<file path="src/rtl/shared_reg_arbiter_if.sv">
// shared_reg_arbiter_if
//   Bundles the requester-side and bank-side signals of the shared register
//   arbiter.
//   master : requester side; drives req/wdata/err_clr and observes the results.
//   slave  : arbiter side; drives gnt/owner/ack/q/busy/err.
//   Signals:
//     req     [N_REQ]        level request per requester
//     wdata   [N_REQ*WIDTH]  per-requester data, slice i = wdata[i*WIDTH +: WIDTH]
//     err_clr                synchronous clear of the sticky timeout flag
//     gnt     [N_REQ]        one-hot grant, zero when idle
//     owner   [clog2(N_REQ)] last requester that completed a load
//     ack                    one-cycle pulse when the shared register loads
//     q       [WIDTH]        shared register contents
//     busy                   arbiter is not idle
//     err                    sticky hold-timeout flag
interface shared_reg_arbiter_if #(
  parameter int N_REQ = 4,
  parameter int WIDTH = 8
);
  localparam int IDX_W = $clog2(N_REQ);

  logic [N_REQ-1:0]       req;
  logic [N_REQ*WIDTH-1:0] wdata;
  logic                   err_clr;
  logic [N_REQ-1:0]       gnt;
  logic [IDX_W-1:0]       owner;
  logic                   ack;
  logic [WIDTH-1:0]       q;
  logic                   busy;
  logic                   err;

  modport master (
    output req, wdata, err_clr,
    input  gnt, owner, ack, q, busy, err
  );

  modport slave (
    input  req, wdata, err_clr,
    output gnt, owner, ack, q, busy, err
  );
endinterface

</file>
<file path="src/rtl/shared_reg_arbiter.sv">
// shared_reg_arbiter
//   Round-robin arbiter and sequencer for one shared WIDTH-bit register bank.
//   N_REQ requesters compete for write access. Each completed transaction loads
//   the winner's data slice into the bank. A requester may hold the grant after
//   its load for at most HOLD_MAX release cycles. After that the grant is forced
//   off and the sticky err flag is set.
//   Ports:
//     clk    rising-edge clock
//     reset  asynchronous, active-low; clears all state immediately
//     bus    shared_reg_arbiter_if.slave (req/wdata/err_clr in,
//            gnt/owner/ack/q/busy/err out, all outputs registered)
module shared_reg_arbiter #(
  parameter int N_REQ    = 4,
  parameter int WIDTH    = 8,
  parameter int HOLD_MAX = 15
) (
  input  logic                 clk,
  input  logic                 reset,
  shared_reg_arbiter_if.slave  bus
);
  localparam int               IDX_W     = $clog2(N_REQ);
  localparam logic [IDX_W-1:0] PTR_RST   = IDX_W'(N_REQ - 1);
  localparam logic [7:0]       HOLD_LAST = 8'(HOLD_MAX - 1);
  localparam logic [N_REQ-1:0] GNT_ONE   = {{(N_REQ-1){1'b0}}, 1'b1};
  localparam logic [N_REQ-1:0] GNT_NONE  = {N_REQ{1'b0}};

  typedef enum logic [1:0] {
    IDLE    = 2'd0,
    GRANT   = 2'd1,
    LOAD    = 2'd2,
    RELEASE = 2'd3
  } state_t;

  state_t             state_r, state_nx_s;
  logic [N_REQ-1:0]   gnt_r, gnt_nx_s;
  logic               ack_r, ack_nx_s;
  logic [WIDTH-1:0]   q_r, q_nx_s;
  logic [IDX_W-1:0]   ptr_r, ptr_nx_s;
  logic [IDX_W-1:0]   owner_r, owner_nx_s;
  logic [IDX_W-1:0]   win_r, win_nx_s;
  logic [7:0]         hold_r, hold_nx_s;
  logic               err_r, err_nx_s;
  logic [IDX_W-1:0]   pick_s;
  logic               pick_vld_s;
  logic [WIDTH-1:0]   win_data_s;

  // Round-robin search: first requester at or after ptr+1, wrapping.
  always_comb begin
    int               idx;
    logic [IDX_W-1:0] cand;
    idx        = 0;
    cand       = ptr_r;
    pick_s     = ptr_r;
    pick_vld_s = 1'b0;
    for (int i = 1; i <= N_REQ; i++) begin
      idx  = int'(ptr_r) + i;
      idx  = (idx >= N_REQ) ? (idx - N_REQ) : idx;
      cand = IDX_W'(idx);
      if (!pick_vld_s && bus.req[cand]) begin
        pick_s     = cand;
        pick_vld_s = 1'b1;
      end else begin
        pick_vld_s = pick_vld_s;
      end
    end
  end

  // Select the registered winner's data slice; other slices are never used.
  always_comb begin
    win_data_s = {WIDTH{1'b0}};
    for (int i = 0; i < N_REQ; i++) begin
      if (win_r == IDX_W'(i)) begin
        win_data_s = bus.wdata[i*WIDTH +: WIDTH];
      end else begin
        win_data_s = win_data_s;
      end
    end
  end

  // Next-state and next-output logic of the transaction sequencer.
  always_comb begin
    state_nx_s = state_r;
    gnt_nx_s   = gnt_r;
    ack_nx_s   = 1'b0;
    q_nx_s     = q_r;
    ptr_nx_s   = ptr_r;
    owner_nx_s = owner_r;
    win_nx_s   = win_r;
    hold_nx_s  = hold_r;
    // A timeout below overrides this clear, so set wins over err_clr.
    if (bus.err_clr) begin
      err_nx_s = 1'b0;
    end else begin
      err_nx_s = err_r;
    end

    case (state_r)
      IDLE: begin
        if (pick_vld_s) begin
          win_nx_s   = pick_s;
          gnt_nx_s   = GNT_ONE << pick_s;
          state_nx_s = GRANT;
        end else begin
          gnt_nx_s   = GNT_NONE;
        end
      end
      GRANT: begin
        if (bus.req[win_r]) begin
          q_nx_s     = win_data_s;
          ack_nx_s   = 1'b1;
          ptr_nx_s   = win_r;
          owner_nx_s = win_r;
          state_nx_s = LOAD;
        end else begin
          // Request withdrawn before the load: abort, pointer untouched.
          gnt_nx_s   = GNT_NONE;
          state_nx_s = IDLE;
        end
      end
      LOAD: begin
        hold_nx_s = 8'd0;
        // A requester that already dropped req is released on this edge,
        // which gives the three-edge turnaround to the next grant.
        if (!bus.req[win_r]) begin
          gnt_nx_s   = GNT_NONE;
          state_nx_s = IDLE;
        end else begin
          state_nx_s = RELEASE;
        end
      end
      RELEASE: begin
        if (!bus.req[win_r]) begin
          gnt_nx_s   = GNT_NONE;
          state_nx_s = IDLE;
        end else if (hold_r == HOLD_LAST) begin
          gnt_nx_s   = GNT_NONE;
          err_nx_s   = 1'b1;
          state_nx_s = IDLE;
        end else begin
          hold_nx_s  = hold_r + 8'd1;
        end
      end
      default: begin
        gnt_nx_s   = GNT_NONE;
        state_nx_s = IDLE;
      end
    endcase
  end

  // Sequencer state register.
  always_ff @(posedge clk or negedge reset) begin
    if (!reset) begin
      state_r <= IDLE;
    end else begin
      state_r <= state_nx_s;
    end
  end

  // Datapath and output registers; async reset discards any load in flight.
  always_ff @(posedge clk or negedge reset) begin
    if (!reset) begin
      gnt_r   <= GNT_NONE;
      ack_r   <= 1'b0;
      q_r     <= {WIDTH{1'b0}};
      ptr_r   <= PTR_RST;
      owner_r <= {IDX_W{1'b0}};
      win_r   <= {IDX_W{1'b0}};
      hold_r  <= 8'd0;
      err_r   <= 1'b0;
    end else begin
      gnt_r   <= gnt_nx_s;
      ack_r   <= ack_nx_s;
      q_r     <= q_nx_s;
      ptr_r   <= ptr_nx_s;
      owner_r <= owner_nx_s;
      win_r   <= win_nx_s;
      hold_r  <= hold_nx_s;
      err_r   <= err_nx_s;
    end
  end

  assign bus.gnt   = gnt_r;
  assign bus.ack   = ack_r;
  assign bus.q     = q_r;
  assign bus.owner = owner_r;
  assign bus.err   = err_r;
  assign bus.busy  = (state_r != IDLE);
endmodule

</file>
<file path="src/flat_wrapper.sv">
// flat-port wrapper written by rule: the top's interface ports become plain ports
module shared_reg_arbiter_flat 
#(
  parameter int N_REQ    = 4,
  parameter int WIDTH    = 8,
  parameter int HOLD_MAX = 15
)
  (clk, reset, bus_req, bus_wdata, bus_err_clr, bus_gnt, bus_owner, bus_ack, bus_q, bus_busy, bus_err);
  shared_reg_arbiter_if #(.N_REQ(N_REQ), .WIDTH(WIDTH)) bus_i ();
  input  logic clk;
  input  logic reset;
  input wire logic [$bits(bus_i.req)-1:0] bus_req;
  input wire logic [$bits(bus_i.wdata)-1:0] bus_wdata;
  input wire logic [$bits(bus_i.err_clr)-1:0] bus_err_clr;
  output wire logic [$bits(bus_i.gnt)-1:0] bus_gnt;
  output wire logic [$bits(bus_i.owner)-1:0] bus_owner;
  output wire logic [$bits(bus_i.ack)-1:0] bus_ack;
  output wire logic [$bits(bus_i.q)-1:0] bus_q;
  output wire logic [$bits(bus_i.busy)-1:0] bus_busy;
  output wire logic [$bits(bus_i.err)-1:0] bus_err;
  assign bus_i.req = bus_req;
  assign bus_i.wdata = bus_wdata;
  assign bus_i.err_clr = bus_err_clr;
  assign bus_gnt = bus_i.gnt;
  assign bus_owner = bus_i.owner;
  assign bus_ack = bus_i.ack;
  assign bus_q = bus_i.q;
  assign bus_busy = bus_i.busy;
  assign bus_err = bus_i.err;
  shared_reg_arbiter #(.N_REQ(N_REQ), .WIDTH(WIDTH), .HOLD_MAX(HOLD_MAX)) u_core (.clk(clk), .reset(reset), .bus(bus_i));
endmodule
</file>
<file path="config.mk">
export PLATFORM = ihp-sg13g2
export DESIGN_NAME = shared_reg_arbiter_flat
export DESIGN_NICKNAME = d
export VERILOG_FILES = /design/src/rtl/shared_reg_arbiter_if.sv /design/src/rtl/shared_reg_arbiter.sv /design/src/flat_wrapper.sv
export SDC_FILE = /design/constraint.sdc
export NUM_CORES = 1
export LEC_CHECK = 0
export ABC_AREA = 1
export BUFFER_PORTS_ARGS = -buffer_cell sg13g2_buf_2
export CORE_MARGIN = 20
export CORE_UTILIZATION = 40
export DETAILED_ROUTE_END_ITERATION = 8
export PLACE_DENSITY = 0.69
export SYNTH_ARGS = -nofsm -noshare
export SYNTH_HDL_FRONTEND = slang
export SYNTH_SLANG_ARGS = --single-unit
</file>
<file path="constraint.sdc">
create_clock -name clk -period 1.6 [get_ports clk]
set_clock_uncertainty 0.1 [all_clocks]
set_input_delay 0.32 -clock clk [delete_from_list [all_inputs] [get_ports clk]]
set_output_delay 0.32 -clock clk [all_outputs]
set_load 0.02 [all_outputs]
</file>
==> flow_summary.toml, run 1 <==
[status]
status = "complete, no violations"

[timing]
timing.max_slew.rel_slack_pct = 90.0
fanout_violations = 0
setup_tns_ns = 0
max_slew.worst_pin.slew_ns = 0.251
final-hold-violation-count = 0
setup-violations-final = 0
drv_slew = 0
max_freq_ghz = 0.725
layout_worst_path_cycle_share_pct = 86.2
period_minus_slack_ns = 1.38
rsz0062_at_grt = "false"

[yosys]
yosys.area.top_type_share_pct = 46.0
yosys_warnings = 1
dominant_cell_type_by_area_after_synthesis = "sg13g2_dfrbpq_1"
synth.yosys.seq_area_share_pct = 46.0
postSynthRegisterBits = 30
synth_fp_nets = 261
yosys.cell_types.count = 24
synth.area.top_cells = "sg13g2_dfrbpq_1 46%, sg13g2_nand2_1 12%, sg13g2_a22oi_1 5.4%, sg13g2_o21ai_1 4.5%, sg13g2_inv_1 4.3%"
avgSynthCellArea_um2 = 14.4
netlist_instances = 222
synth.cell_area_um2 = 3200

[power_and_ir_drop]
power.static_leakage_nw = 236
finalPower_mw = 3.14
power.density_cell_area_nw_per_um2 = 815
power.ir.vdd_worst_mv = 8.32

[cells_and_area]
area_growth_pct = 20.4
stdcell_area_um2 = 3850
final-seq-area_um2 = 1470
layout_fillers = 451
finish.net_count = 335
share_of_cells_above_drive_strength_1_pct = 29.4
num_antenna_cells = 0
finalNonFillerCells = 296
multi_input_logic_area_um2 = 1490

[floorplanning]
core_region_area_um2 = 7380
count_of_inserted_tapcells = 0
initial_core_util_pct = 43.3
die_width_um = 129
die_height_um = 129
pin_count = 56
area_of_the_die_um2 = 16700
fp-row-count = 22

[critical_path]
worst-path-max-fanout = 7
start_kind = "register"
critPathRequiredTime_ns = 1.60
critical_path.endpoint_type = "register"
critical_path_arrival_ns = 1.38
timing.setup.critical_path_class = "reg -> reg"

[clocking]
root_buffer = "sg13g2_buf_4"
htreeDepth = 3
post-cts-setup-buffer-count = 0
hold_buffers = 0
tritoncts.num_buffers = 9
worst_skew_pair_later_pin_latency_ns = 0.22
cts.path.max_buffers = 2
clock_slew_seen_by_the_registers_of_the_worst_setup_and_hold_paths_ns = 0.04
cts_tree = "done"
cts_resized = 0
clock_sinks = 30

[routing]
drt_iter0_drc = 51
post_drt_wl_per_cell_um = 22.0
postRouteAntennaNets = 0
detailedRoute.firstPassIterationCount = 4
post-route-drc-count = 0
postRouteWirelength_um = 6520
vias = 1689
vias_per_cell = 5.71

[grt]
first_pass_grt_wire_length_um = 10700
first_global_vias = 1825
overflow = 0
antenna_found_initial = 0
grt_max_degree = 9
grt_use_total_pct = 5.86

[place]
dpl.hpwl_um = 5260
numPortBuffers = 55
place_congestion = 0.582
placement.cell_area_um2 = 3710
placed_cells_incl_taps = 285

[worst_hold_path]
min_path_type = "reg -> reg"

[run]
cap_violations = 0
-- metrics by stage --
step | worst slack (ns) | hold slack [ns] | util (%)
6_report | 0.221 | 0.193 | 52.1
3_5_place_dp | 0.206 | 0.182 | 50.2
5_1_grt | 0.0374 | 0.172 | 52.1
3_3_place_gp | 0.192 | 0.180 | 50.2
4_1_cts | 0.199 | 0.184 | 52.1
2_1_floorplan | 0.418 | 0.186 | -
-- path summary, 6_finish.rpt --
path	slack, ns	cells past startpoint	from	to
worst min-delay path	0.19	2	u_core.bus.owner[0]	u_core.bus.owner[0]
worst max-delay path	0.22	11	u_core.ptr_r[0]	u_core.bus.gnt[3]
max in group asynchronous	0.86	2	reset	u_core.bus.gnt[0]
worst max register to register	0.22	11	u_core.ptr_r[0]	u_core.bus.gnt[3]
worst min register to register	0.19	2	u_core.bus.owner[0]	u_core.bus.owner[0]
min in group asynchronous	0.24	1	reset	u_core.hold_r[7]
-- synthesized netlist by cell type --
cell type and instances:
sg13g2_buf_4 1, sg13g2_inv_2 1, sg13g2_inv_4 1, sg13g2_nand2_2 3, sg13g2_nor3_1 7, sg13g2_a21o_1 10
sg13g2_a21oi_2 8, sg13g2_nand2b_1 3, sg13g2_nand3_1 4, sg13g2_nand2_1 52, sg13g2_nor2b_1 2, sg13g2_xor2_1 1
sg13g2_inv_1 25, sg13g2_o21ai_1 16, sg13g2_a21oi_1 10, sg13g2_nor3_2 1, sg13g2_buf_8 3, sg13g2_nor2b_2 1
sg13g2_dfrbpq_1 30, sg13g2_nor2_1 16, sg13g2_nand4_1 5, sg13g2_a22oi_1 16, sg13g2_nor4_1 1, sg13g2_nor2_2 5
-- kinds of logic after synthesis --
logic type,Yosys count,share of synthesized area (%)
AND/OR/NAND/NOR,100,25.7
buffers and inverters,31,7.49
flip-flops,30,46.0
XOR/XNOR,1,0.454
AO/OA/AOI/OAI,60,20.4
-- power breakdown --
part / internal, mW / switching (mW) / total, mW
sequential: 1.37 / 0.119 / 1.49
combinational: 0.477 / 0.793 / 1.27
clock: 0.209 / 0.169 / 0.378
total: 2.06 / 1.08 / 3.14
-- worst max-delay path: stages (launching register included) --
cell             delay, ns
sg13g2_dfrbpq_1       0.25
sg13g2_buf_2          0.15
sg13g2_nand2_1        0.06
sg13g2_o21ai_1        0.08
sg13g2_nor2_1         0.10
sg13g2_inv_1          0.07
sg13g2_a21oi_2        0.07
sg13g2_nand2_1        0.06
sg13g2_nand2_2        0.09
sg13g2_nor2_1         0.12
sg13g2_nand2_1        0.07
sg13g2_nand2_1        0.04
-- placed cells by master, fill, tap and decap left out --
master	instances
sg13g2_nand2_2	3
sg13g2_buf_4	10
sg13g2_nor2_1	16
sg13g2_inv_4	1
sg13g2_inv_2	1
sg13g2_dfrbpq_1	30
sg13g2_xor2_1	1
sg13g2_buf_1	9
sg13g2_inv_1	27
sg13g2_a21oi_1	10
sg13g2_nor2b_1	2
sg13g2_nor3_1	7
sg13g2_a21oi_2	8
sg13g2_nor2b_2	1
sg13g2_nand2b_1	3
sg13g2_nand3_1	4
sg13g2_a22oi_1	16
sg13g2_buf_2	57
sg13g2_nor4_1	1
sg13g2_nand2_1	52
sg13g2_o21ai_1	16
sg13g2_nor2_2	5
sg13g2_nand4_1	5
sg13g2_a21o_1	10
sg13g2_nor3_2	1
-- flip-flops by register name (all words and copies together) (netlist names) --
| signal | cells |
|---|---|
| u_core.bus.err | 1 |
| u_core.win_r | 2 |
| u_core.bus.gnt | 4 |
| u_core.state_r | 2 |
| u_core.bus.q | 8 |
| u_core.ptr_r | 2 |
| u_core.bus.owner | 2 |
| u_core.hold_r | 8 |
| u_core.bus.ack | 1 |
-- metal layers --
metal / track usage [%] / vias up / wire length (um)
Metal3: 10.8 / 6 / 3430
Metal2: 12.8 / 767 / 3070
Metal1: - / 916 / -
Metal5: 0 / - / 0
Metal4: 0 / 0 / 17
-- area by class of cell --
type	instances	area share [%]
Timing Repair Buffer	67	15.5
Clock inverter	2	0.283
Sequential cell	30	38.2
Clock buffer	9	3.39
Multi-Input combinational cell	161	38.6
Inverter	27	4.01
Note: power is estimated with default switching activity, not from simulation.
==> run 2: changes to the inputs <==
- RECOVER_POWER: default -> 25
==> flow_summary.toml, run 2 (synthesis gave the netlist of run 1 again) <==
[timing]
rsz0062_at_grt = "false"
final-hold-violation-count = 0
period_minus_slack_ns = 1.38
layout_worst_path_cycle_share_pct = 86.2
setup_tns_ns = 0
setup-violations-final = 0
drv_slew = 0
max_freq_ghz = 0.725
hold_slack_ns = 0.193
timing.max_slew.rel_slack_pct = 90.0
max_slew.worst_pin.slew_ns = 0.251
fanout_violations = 0

[cells_and_area]
num_antenna_cells = 0
area_growth_pct = 20.4
final_cell_mix = "56 x sg13g2_buf_2, 52 x sg13g2_nand2_1, 30 x sg13g2_dfrbpq_1"
finish.net_count = 335
mostFrequentLayoutCell = "sg13g2_buf_2"
share_of_cells_above_drive_strength_1_pct = 29.1

[floorplanning]
die_height_um = 129
initial_core_util_pct = 43.3
fp-row-count = 22
pin_count = 56
area_of_the_die_um2 = 16700
count_of_inserted_tapcells = 0
core_region_area_um2 = 7380
die_width_um = 129

[clocking]
root_buffer = "sg13g2_buf_4"
clock_sinks = 30
worst_skew_pair_later_pin_latency_ns = 0.22
post-cts-setup-buffer-count = 0
tritoncts.num_buffers = 9
cts_tree = "done"
cts_resized = 0
clock_slew_seen_by_the_registers_of_the_worst_setup_and_hold_paths_ns = 0.04
htreeDepth = 3
cts.path.max_buffers = 2
hold_buffers = 0

[routing]
metal2_wl_um = 3070
post-route-drc-count = 0
vias_per_cell = 5.71
metal3_length_um = 3430
drt_iter0_drc = 51
top_layer_used = "Metal4"
wl_metal4_um = 17
postRouteWirelength_um = 6510
detailedRoute.firstPassIterationCount = 4
vias = 1689
postRouteAntennaNets = 0
post_drt_wl_per_cell_um = 22.0

[critical_path]
timing.setup.critical_path_class = "reg -> reg"
ff2ff_path_depth = 11
critical_path.endpoint_type = "register"
critPathRequiredTime_ns = 1.60
start_kind = "register"
critical_path_arrival_ns = 1.38
worst-path-max-fanout = 7

[status]
status = "complete, no violations"

[grt]
overflow = 0
antenna_found_initial = 0
grt_max_degree = 9
grt_use_total_pct = 5.86
first_pass_grt_wire_length_um = 10700
first_global_vias = 1825

[place]
numPortBuffers = 55
dpl.hpwl_um = 5260
place_congestion = 0.582

[power_and_ir_drop]
power.density_cell_area_nw_per_um2 = 815
power.ir.vdd_worst_mv = 8.32
power.static_leakage_nw = 236

[run]
cap_violations = 0

[worst_hold_path]
min_path_type = "reg -> reg"
hold_path_depth = 2
[run 2: worst paths after layout]
path,slack (ns),start,to
max,0.22,u_core.ptr_r[0],u_core.bus.gnt[3]
min,0.19,u_core.bus.owner[0],u_core.bus.owner[0]
max reg2reg,0.22,u_core.ptr_r[0],u_core.bus.gnt[3]
min reg2reg,0.19,u_core.bus.owner[0],u_core.bus.owner[0]
max in group asynchronous,0.79,reset,u_core.bus.gnt[0]
min in group asynchronous,0.31,reset,u_core.hold_r[7]
[run 2: worst max-delay path, cell delays in order (launching register included)]
cell and delay [ns]:
sg13g2_dfrbpq_1 0.25, sg13g2_buf_2 0.15, sg13g2_nand2_1 0.06, sg13g2_o21ai_1 0.08, sg13g2_nor2_1 0.10, sg13g2_inv_1 0.07, sg13g2_a21oi_2 0.07, sg13g2_nand2_1 0.06
sg13g2_nand2_2 0.09, sg13g2_nor2_1 0.12, sg13g2_nand2_1 0.07, sg13g2_nand2_1 0.04
[run 2: stage by stage]
stage | instance area [um^2] | worst slack (ns) | instances | total power [mW] | utilization [%]
floorplan | 3200 | 0.418 | 222 | 2.43 | -
global placement | 3710 | 0.192 | 285 | 2.76 | 50.2
detailed placement | 3710 | 0.206 | 285 | 2.77 | 50.2
CTS | 3850 | 0.199 | 296 | 3.15 | 52.1
global route | 3850 | 0.0374 | 296 | 3.37 | 52.1
finish | 3850 | 0.221 | 296 | 3.14 | 52.1
[run 2: layer usage]
| layer | vias up | GRT usage (%) |
|---|---|---|
| Metal5 | - | 0 |
| Metal1 | 916 | - |
| Metal4 | 0 | 0 |
| Metal2 | 767 | 12.8 |
| Metal3 | 6 | 10.8 |
[run 2: cell type report]
cell class,count,area [um^2]
Fill cell,450,3540
Multi-Input combinational cell,161,1490
Clock inverter,2,10.9
Timing Repair Buffer,67,595
Sequential cell,30,1470
Inverter,27,154
Clock buffer,9,131
[run 2: power by group]
group          internal [mW]  total [mW]  switching (mW)
combinational          0.477        1.27           0.793
clock                  0.209       0.378           0.170
sequential              1.37        1.49           0.119
==> run 3: changes to the inputs <==
- ABC_AREA: 1 -> default
- PLACE_DENSITY: 0.69 -> 0.7
- SLEW_MARGIN: default -> 10
==> flow_summary.toml, run 3 <==
[timing]
fanout_violations = 0
hold_slack_ns = 0.193
period_minus_slack_ns = 1.30
layout_worst_path_cycle_share_pct = 81.2
max_freq_ghz = 0.770
setup_tns_ns = 0
rsz0062_at_grt = "false"
drv_slew = 0
max_slew.worst_pin.slew_ns = 0.264
final-hold-violation-count = 0
timing.max_slew.rel_slack_pct = 89.5
setup-violations-final = 0

[yosys]
synth_compound_area_share_pct = 5.91
dominant_cell_type_by_area_after_synthesis = "sg13g2_dfrbpq_1"
synth.yosys.seq_area_share_pct = 49.9
synth_most_common_cell = "sg13g2_dfrbpq_1"
synth_xor_xnor_area_share_pct = 0
avgSynthCellArea_um2 = 19.8
synth-main-ff-cell = "sg13g2_dfrbpq_1"
yosys_warnings = 1
netlist_instances = 149
cell_types_with_the_highest_counts_after_synthesis = "30 x sg13g2_dfrbpq_1, 15 x sg13g2_nand3_1, 11 x sg13g2_mux2_1"
postSynthRegisterBits = 30
yosys.cell_types.count = 27
synth.area.top_cells = "sg13g2_dfrbpq_1 50%, sg13g2_mux4_1 12%, sg13g2_mux2_1 6.8%, sg13g2_nand3_1 4.6%, sg13g2_nand2b_1 2.8%"
synth-simple-area-share_pct = 22.3
dominant_combinational_cell_family_by_area_after_synthesis = "simple AND/OR/NAND/NOR gates"
synth.cell_area_um2 = 2940
synth_fp_nets = 188
synth.area.mux_share_pct = 18.4
yosys.area.top_type_share_pct = 49.9

[floorplanning]
fp-row-count = 21
area_of_the_die_um2 = 15800
initial_core_util_pct = 43.4
pin_count = 56
die_width_um = 126
core_region_area_um2 = 6780
die_height_um = 126
count_of_inserted_tapcells = 0

[cells_and_area]
mostFrequentLayoutCell = "sg13g2_buf_2"
num_antenna_cells = 0
area_growth_pct = 22.9
stdcell_area_um2 = 3620
finish.net_count = 262
layout_fillers = 374
share_of_cells_above_drive_strength_1_pct = 29.6
finalNonFillerCells = 223
final_core_utilization_pct = 53.4
final_cell_mix = "56 x sg13g2_buf_2, 30 x sg13g2_dfrbpq_1, 15 x sg13g2_nand3_1"

[routing]
metal3_length_um = 2320
post_drt_wl_per_cell_um = 26.3
vias = 1310
metal2_wl_um = 3470
drt_iter0_drc = 94
vias_per_cell = 5.87
postRouteAntennaNets = 0
postRouteWirelength_um = 5870
wl_metal4_um = 84
post-route-drc-count = 0
detailedRoute.firstPassIterationCount = 4

[place]
placement.cell_area_um2 = 3480
dpl.hpwl_um = 4770
placed_cells_incl_taps = 212
numPortBuffers = 55
place_congestion = 0.513

[grt]
first_global_vias = 1418
grt_max_degree = 9
first_pass_grt_wire_length_um = 8840
grt_use_total_pct = 5.23
antenna_found_initial = 0
overflow = 0

[clocking]
clock_slew_seen_by_the_registers_of_the_worst_setup_and_hold_paths_ns = 0.04
cts.path.max_buffers = 2
htreeDepth = 3
clock_sinks = 30
cts_tree = "done"
hold_buffers = 0
cts_resized = 0
post-cts-setup-buffer-count = 0
root_buffer = "sg13g2_buf_4"
worst_skew_pair_later_pin_latency_ns = 0.22
tritoncts.num_buffers = 9

[power_and_ir_drop]
power.static_leakage_nw = 220
power.density_cell_area_nw_per_um2 = 914
power.ir.vdd_worst_mv = 7.68

[worst_hold_path]
min_path_type = "reg -> reg"

[critical_path]
worst-path-max-fanout = 7
critical_path_arrival_ns = 1.29
critPathRequiredTime_ns = 1.60
critical_path.endpoint_type = "register"
timing.setup.critical_path_class = "reg -> reg"
start_kind = "register"

[status]
status = "complete, no violations"

[run]
cap_violations = 0
[run 3: cells by family (layout without fill, tap and decap cells)]
family          Yosys count  after routing
mux                      20             20
simple gates             70             70
buf+inv                  12             86
flops                    30             30
compound gates           17             17
[run 3: critical path, stage by stage (launching register included)]
cell and delay (ns):
sg13g2_dfrbpq_1 0.21, sg13g2_buf_1 0.18, sg13g2_buf_1 0.28, sg13g2_mux4_1 0.30, sg13g2_mux2_1 0.12
[run 3: final timing paths]
path                                     startpoint             endpoint  slack (ns)  cells past startpoint
worst min register to register  u_core.bus.owner[1]  u_core.bus.owner[1]        0.19                      2
min in group asynchronous                     reset     u_core.hold_r[5]        0.27                      1
worst max-delay path                u_core.win_r[0]      u_core.bus.q[7]        0.30                      4
max in group asynchronous                     reset      u_core.bus.q[2]        0.71                      3
worst min-delay path            u_core.bus.owner[1]  u_core.bus.owner[1]        0.19                      2
worst max register to register      u_core.win_r[0]      u_core.bus.q[7]        0.30                      4
[run 3: report_power, final]
group | internal, mW | total (mW) | switching [mW]
Combinational | 0.651 | 1.20 | 0.550
Sequential | 1.52 | 1.72 | 0.204
Clock | 0.209 | 0.386 | 0.177
[run 3: final cells by class]
class | instances | area (um^2) | area share [%]
Multi-Input combinational cell | 107 | 1370 | 37.9
Sequential cell | 30 | 1470 | 40.6
Clock inverter | 2 | 10.9 | 0.301
Timing Repair Buffer | 69 | 602 | 16.6
Clock buffer | 9 | 131 | 3.61
Inverter | 6 | 32.7 | 0.902
[run 3: layer usage]
metal	GRT usage, %	share of wire (%)
Metal3	7.97	39
Metal2	13.7	59
Metal5	0	0
Metal4	0	1.4
[run 3: stage by stage]
step	setup slack, ns	total power, mW
floorplan	0.357	2.59
detailed placement	0.213	2.95
finish	0.301	3.31
CTS	0.277	3.34
global route	0.237	3.49
global placement	0.243	2.94
